===== src/rtl/mips_pkg.sv =====
// Shared types and constants for the MIPS pipeline control blocks.
package mips_pkg;

  // Execute-stage operand forward selects
  localparam logic [1:0] FWD_RF  = 2'b00;
  localparam logic [1:0] FWD_WB  = 2'b01;
  localparam logic [1:0] FWD_MEM = 2'b10;

  // Default multiply/divide unit latencies, in MDU cycles
  localparam int unsigned MULT_LAT_DEF = 4;
  localparam int unsigned DIV_LAT_DEF  = 32;
  localparam int unsigned CNT_W_DEF    = 6;

  typedef enum logic [0:0] {
    MD_IDLE = 1'b0,
    MD_BUSY = 1'b1
  } md_state_t;

endpackage


===== src/rtl/md_sequencer.sv =====
// Multiply/divide unit sequencer: busy FSM, latency counter and start pulse.
module md_sequencer
  import mips_pkg::*;
#(
  parameter int unsigned MULT_LAT = MULT_LAT_DEF,
  parameter int unsigned DIV_LAT  = DIV_LAT_DEF,
  parameter int unsigned CNT_W    = CNT_W_DEF
) (
  input  logic clk,
  input  logic rst_n,
  input  logic md_start_d,
  input  logic md_div_d,
  input  logic pipe_stall,   // load-use or branch stall; blocks issue
  output logic md_start_e,
  output logic md_busy_c,
  output logic cnt_zero_c
);

  localparam logic [CNT_W-1:0] MULT_LOAD = CNT_W'(MULT_LAT - 1);
  localparam logic [CNT_W-1:0] DIV_LOAD  = CNT_W'(DIV_LAT - 1);

  md_state_t        state;
  logic [CNT_W-1:0] cnt;
  logic [CNT_W-1:0] load_val;
  logic             issue;

  // Latency reload value for the instruction currently in D
  assign load_val = md_div_d ? DIV_LOAD : MULT_LOAD;

  // Issue is only possible when idle or on the final busy cycle, where the
  // MDU stall term is already zero, so only pipeline hazards can block it.
  assign issue = md_start_d && !pipe_stall && (state == MD_IDLE || cnt == '0);

  assign md_busy_c  = (state == MD_BUSY);
  assign cnt_zero_c = (cnt == '0);

  // Busy FSM with latency counter and registered start pulse
  always_ff @(posedge clk or negedge rst_n) begin
    if (!rst_n) begin
      state      <= MD_IDLE;
      cnt        <= '0;
      md_start_e <= 1'b0;
    end else begin
      md_start_e <= 1'b0;
      case (state)
        MD_IDLE: begin
          if (issue) begin
            state      <= MD_BUSY;
            cnt        <= load_val;
            md_start_e <= 1'b1;
          end
        end
        MD_BUSY: begin
          if (cnt != '0) begin
            cnt <= cnt - CNT_W'(1);
          end else if (issue) begin
            cnt        <= load_val;
            md_start_e <= 1'b1;
          end else begin
            state <= MD_IDLE;
          end
        end
        default: begin
          state <= MD_IDLE;
          cnt   <= '0;
        end
      endcase
    end
  end

endmodule


===== src/rtl/hazard_ctrl.sv =====
// Hazard and sequencing controller for the 5-stage MIPS pipeline.
// Forwarding mux selects, load-use/branch/MDU stalls, and MDU issue sequencing.
// Optional HAZARD_PERF_EN adds saturating 32-bit stall performance counters.
module hazard_ctrl
  import mips_pkg::*;
#(
  parameter int unsigned MULT_LAT = MULT_LAT_DEF,
  parameter int unsigned DIV_LAT  = DIV_LAT_DEF,
  parameter int unsigned CNT_W    = CNT_W_DEF
) (
  input  logic       clk,
  input  logic       rst_n,
  input  logic [4:0] RsD,
  input  logic [4:0] RtD,
  input  logic [4:0] RsE,
  input  logic [4:0] RtE,
  input  logic [4:0] WriteRegE,
  input  logic [4:0] WriteRegM,
  input  logic [4:0] WriteRegW,
  input  logic       RegWriteE,
  input  logic       RegWriteM,
  input  logic       RegWriteW,
  input  logic       MemtoRegE,
  input  logic       MemtoRegM,
  input  logic       BranchD,
  input  logic       MdStartD,
  input  logic       MdDivD,
  input  logic       MfHiLoD,
  output logic       ForwardAD,
  output logic       ForwardBD,
  output logic [1:0] ForwardAE,
  output logic [1:0] ForwardBE,
  output logic       StallF,
  output logic       StallD,
  output logic       FlushE,
  output logic       MdStartE,
`ifdef HAZARD_PERF_EN
  output logic [31:0] PerfStallCnt,
  output logic [31:0] PerfLwCnt,
  output logic [31:0] PerfMdCnt,
`endif
  output logic       MdBusy
);

  logic lwstall;
  logic brstall;
  logic mdstall;
  logic stall;
  logic md_cnt_zero;

  // Register-0 aware match helper: $zero never carries a dependency
  function automatic logic reg_match(input logic [4:0] a, input logic [4:0] b);
    return (a != 5'd0) && (a == b);
  endfunction

  // Operand forwarding selects for D compare and E ALU inputs
  always_comb begin
    ForwardAE = FWD_RF;
    ForwardBE = FWD_RF;
    if (RegWriteM && reg_match(WriteRegM, RsE))      ForwardAE = FWD_MEM;
    else if (RegWriteW && reg_match(WriteRegW, RsE)) ForwardAE = FWD_WB;
    if (RegWriteM && reg_match(WriteRegM, RtE))      ForwardBE = FWD_MEM;
    else if (RegWriteW && reg_match(WriteRegW, RtE)) ForwardBE = FWD_WB;
    ForwardAD = RegWriteM && reg_match(WriteRegM, RsD);
    ForwardBD = RegWriteM && reg_match(WriteRegM, RtD);
  end

  // Stall sources; MDU stall releases on the final busy cycle
  always_comb begin
    lwstall = MemtoRegE && (reg_match(RtE, RsD) || reg_match(RtE, RtD));
    brstall = BranchD &&
              ((RegWriteE && (reg_match(WriteRegE, RsD) || reg_match(WriteRegE, RtD))) ||
               (MemtoRegM && (reg_match(WriteRegM, RsD) || reg_match(WriteRegM, RtD))));
    mdstall = MdBusy && !md_cnt_zero && (MdStartD || MfHiLoD);
    stall   = lwstall || brstall || mdstall;
  end

  assign StallF = stall;
  assign StallD = stall;
  assign FlushE = stall;

  md_sequencer #(
    .MULT_LAT (MULT_LAT),
    .DIV_LAT  (DIV_LAT),
    .CNT_W    (CNT_W)
  ) u_md_sequencer (
    .clk        (clk),
    .rst_n      (rst_n),
    .md_start_d (MdStartD),
    .md_div_d   (MdDivD),
    .pipe_stall (lwstall || brstall),
    .md_start_e (MdStartE),
    .md_busy_c  (MdBusy),
    .cnt_zero_c (md_cnt_zero)
  );

`ifdef HAZARD_PERF_EN
  // Saturating stall event counters
  always_ff @(posedge clk or negedge rst_n) begin
    if (!rst_n) begin
      PerfStallCnt <= '0;
      PerfLwCnt    <= '0;
      PerfMdCnt    <= '0;
    end else begin
      if (stall && (PerfStallCnt != 32'hFFFF_FFFF)) PerfStallCnt <= PerfStallCnt + 32'd1;
      if (lwstall && (PerfLwCnt != 32'hFFFF_FFFF))  PerfLwCnt    <= PerfLwCnt + 32'd1;
      if (mdstall && (PerfMdCnt != 32'hFFFF_FFFF))  PerfMdCnt    <= PerfMdCnt + 32'd1;
    end
  end
`endif

endmodule


===== config.mk =====
export PLATFORM = ihp-sg13g2
export DESIGN_NAME = hazard_ctrl
export DESIGN_NICKNAME = d
export VERILOG_FILES = /design/src/rtl/mips_pkg.sv /design/src/rtl/md_sequencer.sv /design/src/rtl/hazard_ctrl.sv
export SDC_FILE = /design/constraint.sdc
export NUM_CORES = 1
export LEC_CHECK = 0
export CORE_AREA = 20 20 83 86
export CTS_BUF_LIST = sg13g2_buf_16
export CTS_CLUSTER_DIAMETER = 200
export DETAILED_ROUTE_END_ITERATION = 6
export DIE_AREA = 0 0 103 106
export DONT_BUFFER_PORTS = 1
export PLACE_DENSITY = 0.63
export SETUP_SLACK_MARGIN = 0.05
export SYNTH_ARGS = -nofsm -noshare
export SYNTH_HDL_FRONTEND = slang
export SYNTH_SLANG_ARGS = --single-unit

===== constraint.sdc =====
create_clock -name clk -period 1.5 [get_ports clk]
set_input_delay 0.3 -clock clk [delete_from_list [all_inputs] [get_ports clk]]
set_output_delay 0.3 -clock clk [all_outputs]
set_load 0.02 [all_outputs]

==> results.md, run 1 <==
- Outcome: completed
- Max FO, Critical Path: 3
- Number of distinct library cells after synthesis: 23
- Initial core utilization: 49.6%
- Worst setup EP type: primary output
- Synth warn: 1
- Pint: 851 uW
- Clock Latency Late Sink: 0.12 ns
- Largest area contributor in the netlist: xor2_1
- Crit path DAT: 1.11 ns
- GRT Resource Usage Total: 6.02%
- Fmax: 711 MHz
- Core Region: 3770 sq um
- Combinational power share: 28.6%
- Hold_buf cts: 0
- Synthesized flop and latch total: 8
- Share of the synthesized area in the top cell type: 25.6%
- Num CTS Buffers: 3
- Cell Area, Synth: 1870 sq um
- IO Port Bufs: 0
- Clock-pin slew on the worst setup and hold paths: 0.02 ns
- Clock power share: 31.6%
- Setup TNS: 0 ns
- Die area: 10900 sq um
- Largest net degree at the start of global routing: 9
- Mapped Avg Cell Area: 13.7 sq um
- Worst R2R Path Depth: 8
- Synth Instances: 137
- Setup Viol. Count Final: 0
- Global placer's final weighted congestion: 0.617
- Clk buf depth: 2
- Final period util: 93.8%
- Synth area leaders: xor2_1 (26%), dfrbpq_1 (21%), xnor2_1 (14%)
- Via Count: 938
- # Taps: 0
- Seq/Total Area, Yosys: 21.0%
- Flop2flop setup slack: 0.14 ns
- CTS tree: done
- Req. time, crit path: 1.20 ns
- Pwr Density: 552 nW/um^2
- Routed Wire Length: 4.74 mm
- Nets: 192
- Chip width: 103 microns
- Switching Fraction: 26.2%
- Die Height: 106 microns
- Drt first pass iters: 4
- CTS Sinks: 8
- Initial DRC count: 23
- Reg-to-Reg End: u_md_sequencer.cnt[4]
- HP Class: input pin to async pin
- Crit-path cells: xor2_1 -> nor3_1 -> nand3_1 -> a221oi_1 -> nor3_2 -> o21ai_1 -> buf_4
- Reg-to-Reg Start: u_md_sequencer.cnt[0]
- Clock Root Buffer: buf_16
- Number of remaining DRC errors: 0
- Slowest cell on crit path: a221oi_1
- Antenna viol nets, final: 0
- Slew margin rel.: 90.3%
- First-pass GRT wire length: 7.12 mm
- Vias in the first global route: 996
- RSZ-0062 raised after global routing: false
- Max-slew violation count: 0
- Worst Skew: 0.000322 ns
- I/O pin count: 57
- N_diodes: 0
- DR WL/cell: 32.9 microns
- Worst-margin pin slew: 0.243 ns
- Filler cells: 207
- Final critical-path setup slack: 0.0928 ns
- Site row count: 16
- Minimum clock period: 1.41 ns
- Seq pwr share: 39.8%
- Switching power: 301 uW
- Vias/cell: 6.51
- DP Worst Slack: 0.0804 ns
- Top FF cell, synth: dfrbpq_1
- Max VDD drop: 4.63 mV
- Max Cap Viol: 0
- CP Class: input pin to primary output
- GRT overflow: 0
- Pins over their fanout limit: 0
- Final Hold Vio Count: 0
- H-Tree Depth: 1
- Largest delay share family, worst path: simple AND/OR/NAND/NOR gates
- Max stage delay on crit path: 0.22 ns
- Initial antenna violation count: 0
- Leakage: 0.118 uW
- Detailed placement HPWL: 4.09 mm
- CP Launch Type: input pin
- Synth-to-layout area growth: 11.5%
- Post-Syn Nets: 183
- Layout cell share with drive strength beyond 1: 9.72%
- CP Buf/Inv Count: 1
[layout by cell type, fill, tap and decap left out, drive strengths merged]
cell type	n
or4	5
nand3	16
buf	11
a21oi	3
nand2b	2
xnor2	18
or2	1
a221oi	1
o21ai	7
nand4	3
nor3	7
nand2	4
inv	5
nand3b	1
or3	1
nor4	6
a22oi	2
nor2	10
xor2	33
dfrbpq	8
[cells in the mapped netlist (2+ instances only)]
| cell | count |
|---|---|
| nor3_1 | 7 |
| nand3_1 | 16 |
| or4_1 | 5 |
| a21oi_1 | 3 |
| nor4_1 | 6 |
| nand4_1 | 3 |
| nor2_1 | 9 |
| a22oi_1 | 2 |
| o21ai_1 | 7 |
| nand2b_1 | 2 |
| nand2_1 | 4 |
| xnor2_1 | 18 |
| buf_1 | 3 |
| dfrbpq_1 | 8 |
| xor2_1 | 33 |
| inv_1 | 4 |
[stage by stage]
step,power (uW),hold WS (ns),util [%],cell area [sq um],std cells
5_1_grt,1200,0.279,55.3,2090,144
4_1_cts,1140,0.277,53.8,2030,143
3_5_place_dp,763,0.312,50.0,1890,139
2_1_floorplan,714,0.286,-,1870,137
6_report,1150,0.278,55.3,2090,144
3_3_place_gp,752,0.308,50.0,1890,139
[registers in the layout, indices dropped and copies added, names as in the netlist]
| signal | cells |
|---|---|
| u_md_sequencer.cnt | 6 |
| u_md_sequencer.md_start_e | 1 |
| u_md_sequencer.md_busy_c | 1 |
[worst reg2reg max path, stage by stage, from the launching register on]
cell,delay [ns]
dfrbpq_1,0.21
or3_1,0.20
nor2_2,0.09
nand2b_1,0.11
o21ai_1,0.14
buf_1,0.10
buf_1,0.08
nand4_1,0.22
nand4_1,0.08
[layer usage]
layer | wire, microns | vias to the layer above | GRT usage (%)
Metal5 | 0 | - | 0
Metal4 | 28 | 0 | 0.276
Metal3 | 2010 | 10 | 8.72
Metal2 | 2700 | 431 | 16.3
Metal1 | - | 497 | -
[power groups by stage]
stage,Clock (uW),Sequential (uW),Combinational [uW]
after global placement,0,460,292
after floorplan,0,444,270
after detailed placement,0,462,301
after CTS,369,460,311
final,364,458,330
after global routing,373,468,359
[layout make-up]
cell class	instances	area (sq um)	area share, %
clock buffer	3	136	6.52
inverter	5	29.0	1.39
multi-input combinational	120	1450	69.5
timing repair buffer	8	79.8	3.83
sequential	8	392	18.8
[kinds of logic (layout without fill, tap and decap cells)]
group	count (synthesis)	count (layout)	synth area share, %
AOI/OAI and AO/OA	13	13	6.79
and+or+nand+nor	56	56	28.7
xor gates and xnor gates	51	51	39.6
DFF	8	8	21.0
buffers and inverters	9	16	3.98
[worst max path at each step]
stage                                      from            to  slack (ns)  cells past startpoint
after global placement                   RsD[3]        FlushE        0.09                      7
after detailed placement                 RsD[3]        FlushE        0.08                      7
final                                    RsD[3]        FlushE        0.09                      7
after CTS                          WriteRegM[2]  ForwardBE[0]        0.07                      6
after global routing      u_md_sequencer.cnt[0]        FlushE        0.05                      6
after floorplan                          RsD[3]        StallD        0.07                      7
[what timing repair did]
item,4_1_cts,5_1_grt
resized for setup,0,7
gates cloned,0,0
endpoints found under the setup margin,3,5
pin swaps,1,3
setup buffers,1,1
endpoints found under the hold margin,0,0
(Power assumes the default switching activity.)
==> run 2: changes to the inputs <==
--- a/config.mk
+++ b/config.mk
@@ -5,13 +5,15 @@
 export SDC_FILE = /design/constraint.sdc
 export NUM_CORES = 1
 export LEC_CHECK = 0
-export CORE_AREA = 20 20 83 86
+export ABC_AREA = 1
+export CAP_MARGIN = 20
+export CORE_MARGIN = 20
+export CORE_UTILIZATION = 50
 export CTS_BUF_LIST = sg13g2_buf_16
 export CTS_CLUSTER_DIAMETER = 200
 export DETAILED_ROUTE_END_ITERATION = 6
-export DIE_AREA = 0 0 103 106
 export DONT_BUFFER_PORTS = 1
-export PLACE_DENSITY = 0.63
+export PLACE_DENSITY = 0.65
 export SETUP_SLACK_MARGIN = 0.05
 export SYNTH_ARGS = -nofsm -noshare
 export SYNTH_HDL_FRONTEND = slang
==> results.md, run 2 <==
- Die Height: 105 microns
- Worst Skew: 0.000883 ns
- Via Count: 1176
- Biggest register: u_md_sequencer.cnt
- Mapped Avg Cell Area: 11.7 sq um
- Synth-to-layout area growth: 8.15%
- Vias/cell: 6.22
- Seq/Total Area, Yosys: 18.3%
- Synthesized flop and latch total: 8
- Global placer's final weighted congestion: 0.571
- Largest area contributor in the netlist: xnor2_1
- Initial antenna violation count: 0
- Routed Wire Length: 5.08 mm
- Num CTS Buffers: 3
- Pins over their fanout limit: 0
- Top FF cell, synth: dfrbpq_1
- Clk buf depth: 2
- DR WL/cell: 26.9 microns
- Worst-margin pin slew: 0.231 ns
- Clock-pin slew on the worst setup and hold paths: 0.02 ns
- Clock Root Buffer: buf_16
- I/O pin count: 57
- Max FO, Critical Path: 5
- Final period util: 89.1%
- Max VDD drop: 5.87 mV
- CP Class: flip-flop to primary output
- Number of remaining DRC errors: 0
- Layout cell share with drive strength beyond 1: 14.8%
- GRT Resource Usage Total: 6.60%
- RSZ-0062 raised after global routing: false
- Site row count: 16
- Placed cell areas: 2160 sq um
- Outcome: completed
- Filler cells: 236
- Count leader, synth: nand2_1
- Final Hold Vio Count: 0
- Slew margin rel.: 90.8%
- Post-route cell area: 2310 sq um
- Max Cap Viol: 0
- Max-slew violation count: 0
- Setup Viol. Count Final: 0
- CP Launch Type: flip-flop
- Antenna viol nets, final: 0
- N_diodes: 0
- Minimum clock period: 1.34 ns
- Fmax: 748 MHz
- Clock Latency Late Sink: 0.12 ns
- Cell Area, Synth: 2140 sq um
- Post-Syn Nets: 229
- CTS tree: done
- CTS Sinks: 8
- # Taps: 0
- Leakage: 0.111 uW
- GRT overflow: 0
- IO Port Bufs: 0
- Setup TNS: 0 ns
- Chip width: 105 microns
- Pwr Density: 532 nW/um^2
- Drt first pass iters: 4
- First-pass GRT wire length: 7.93 mm
- Die area: 11100 sq um
- Crit-path cells: nor3_2 -> inv_2 -> nor2_2 -> inv_2 -> nor2_2 -> nand2_2 -> nand2_2 -> o21ai_1 -> buf_4
- Post-synth top cells: nand2_1 (32), xnor2_1 (28), nor2_1 (16), inv_1 (14), xor2_1 (12)
- Hold_buf cts: 0
- Max stage delay on crit path: 0.20 ns
- Largest net degree at the start of global routing: 9
- Nets: 237
- Initial core utilization: 54.5%
- Initial DRC count: 86
- WL Metal4: 154 microns
- HP Class: input pin to async pin
- Synth Instances: 183
- Req. time, crit path: 1.20 ns
- Slowest cell on crit path: dfrbpq_1
- Synth warn: 1
- WL Metal3: 2.48 mm
- Synth area leaders: xnor2_1 (19%), dfrbpq_1 (18%), nand2_1 (11%)
- Crit path DAT: 1.04 ns
- Commonest cells after routing, fill and taps aside: nand2_1 (31), xnor2_1 (28), nor2_1 (15)
- Largest register FFs: 6
- Detailed placement HPWL: 4.53 mm
- Area of the multi-input gates: 1630 sq um
- Share of the synthesized area in the top cell type: 19.0%
- Vias in the first global route: 1190
- Number of distinct library cells after synthesis: 26
- Metal2 WL: 2.45 mm
- Worst setup EP type: primary output
- Core Region: 3920 sq um
- Most common cell after layout, fill and taps aside: nand2_1
- Reg area: 392 sq um
- H-Tree Depth: 1
==> run 2: cell count changes after synthesis, sizes merged, moves of 8 or more <==
| cell | delta |
|---|---|
| nand2 | +36 |
| nand3 | -9 |
| inv | +13 |
| nor2 | +10 |
| xnor2 | +10 |
| xor2 | -21 |
| a21oi | +8 |
==> run 2: cells by family after synthesis <==
group,after synthesis,share of synthesized area [%]
xor gates and xnor gates,40,27.2
buffers and inverters,20,5.77
and+or+nand+nor,93,38.1
AOI/OAI and AO/OA,22,10.6
DFF,8,18.3
==> run 2: timing repair <==
| action | 4_1_cts | 5_1_grt |
|---|---|---|
| endpoints found under the setup margin | 0 | 3 |
| setup buffers | 0 | 0 |
| gates resized for setup | 0 | 3 |
==> run 2: path summary, 6_finish.rpt <==
kind	start	to	slack, ns	depth (start not counted)
setup reg to reg	u_md_sequencer.cnt[0]	u_md_sequencer.cnt[4]	0.25	12
setup / recovery	u_md_sequencer.cnt[0]	StallD	0.16	9
hold / removal	rst_n	u_md_sequencer.cnt[0]	0.28	0
min in group clk	MdStartD	u_md_sequencer.md_start_e	0.31	2
hold reg to reg	u_md_sequencer.cnt[5]	u_md_sequencer.cnt[5]	0.33	2
max in group asynchronous	rst_n	u_md_sequencer.md_busy_c	1.20	0
==> run 2: power breakdown <==
| part | switching [uW] | internal (uW) |
|---|---|---|
| sequential | 58.5 | 400 |
| combinational | 224 | 185 |
| clock | 72.4 | 290 |
==> run 2: critical path: cells and delay by family, from the launching register on <==
family / cells / cell delay [ns]
AND/OR/NAND/NOR: 5 / 0.41
AO/OA/AOI/OAI: 1 / 0.08
buffers and inverters: 3 / 0.22
flip-flops: 1 / 0.20
==> run 2: routing by layer <==
metal	GRT usage (%)	vias to the layer above	part of all wire, %
Metal1	-	617	-
Metal3	10.9	25	49
Metal4	0	0	3.0
Metal2	16.2	534	48
Metal5	0	-	0
==> run 2: cell type report <==
type	instances	area share, %
sequential	8	17.0
multi-input combinational	155	70.5
clock buffer	3	5.89
timing repair buffer	5	1.96
inverter	18	4.71
==> run 2: per-stage QoR <==
| stage | worst slack, ns | total power [uW] | utilization [%] | std cells | hold WS [ns] |
|---|---|---|---|---|---|
| final | 0.163 | 1230 | 59.0 | 189 | 0.278 |
| after global routing | 0.0674 | 1300 | 59.0 | 189 | 0.274 |
| after CTS | 0.0905 | 1230 | 58.7 | 189 | 0.275 |
| after detailed placement | 0.172 | 858 | 55.2 | 186 | 0.313 |
| after global placement | 0.165 | 849 | 55.2 | 186 | 0.305 |
| after floorplan | 0.141 | 794 | - | 183 | 0.288 |
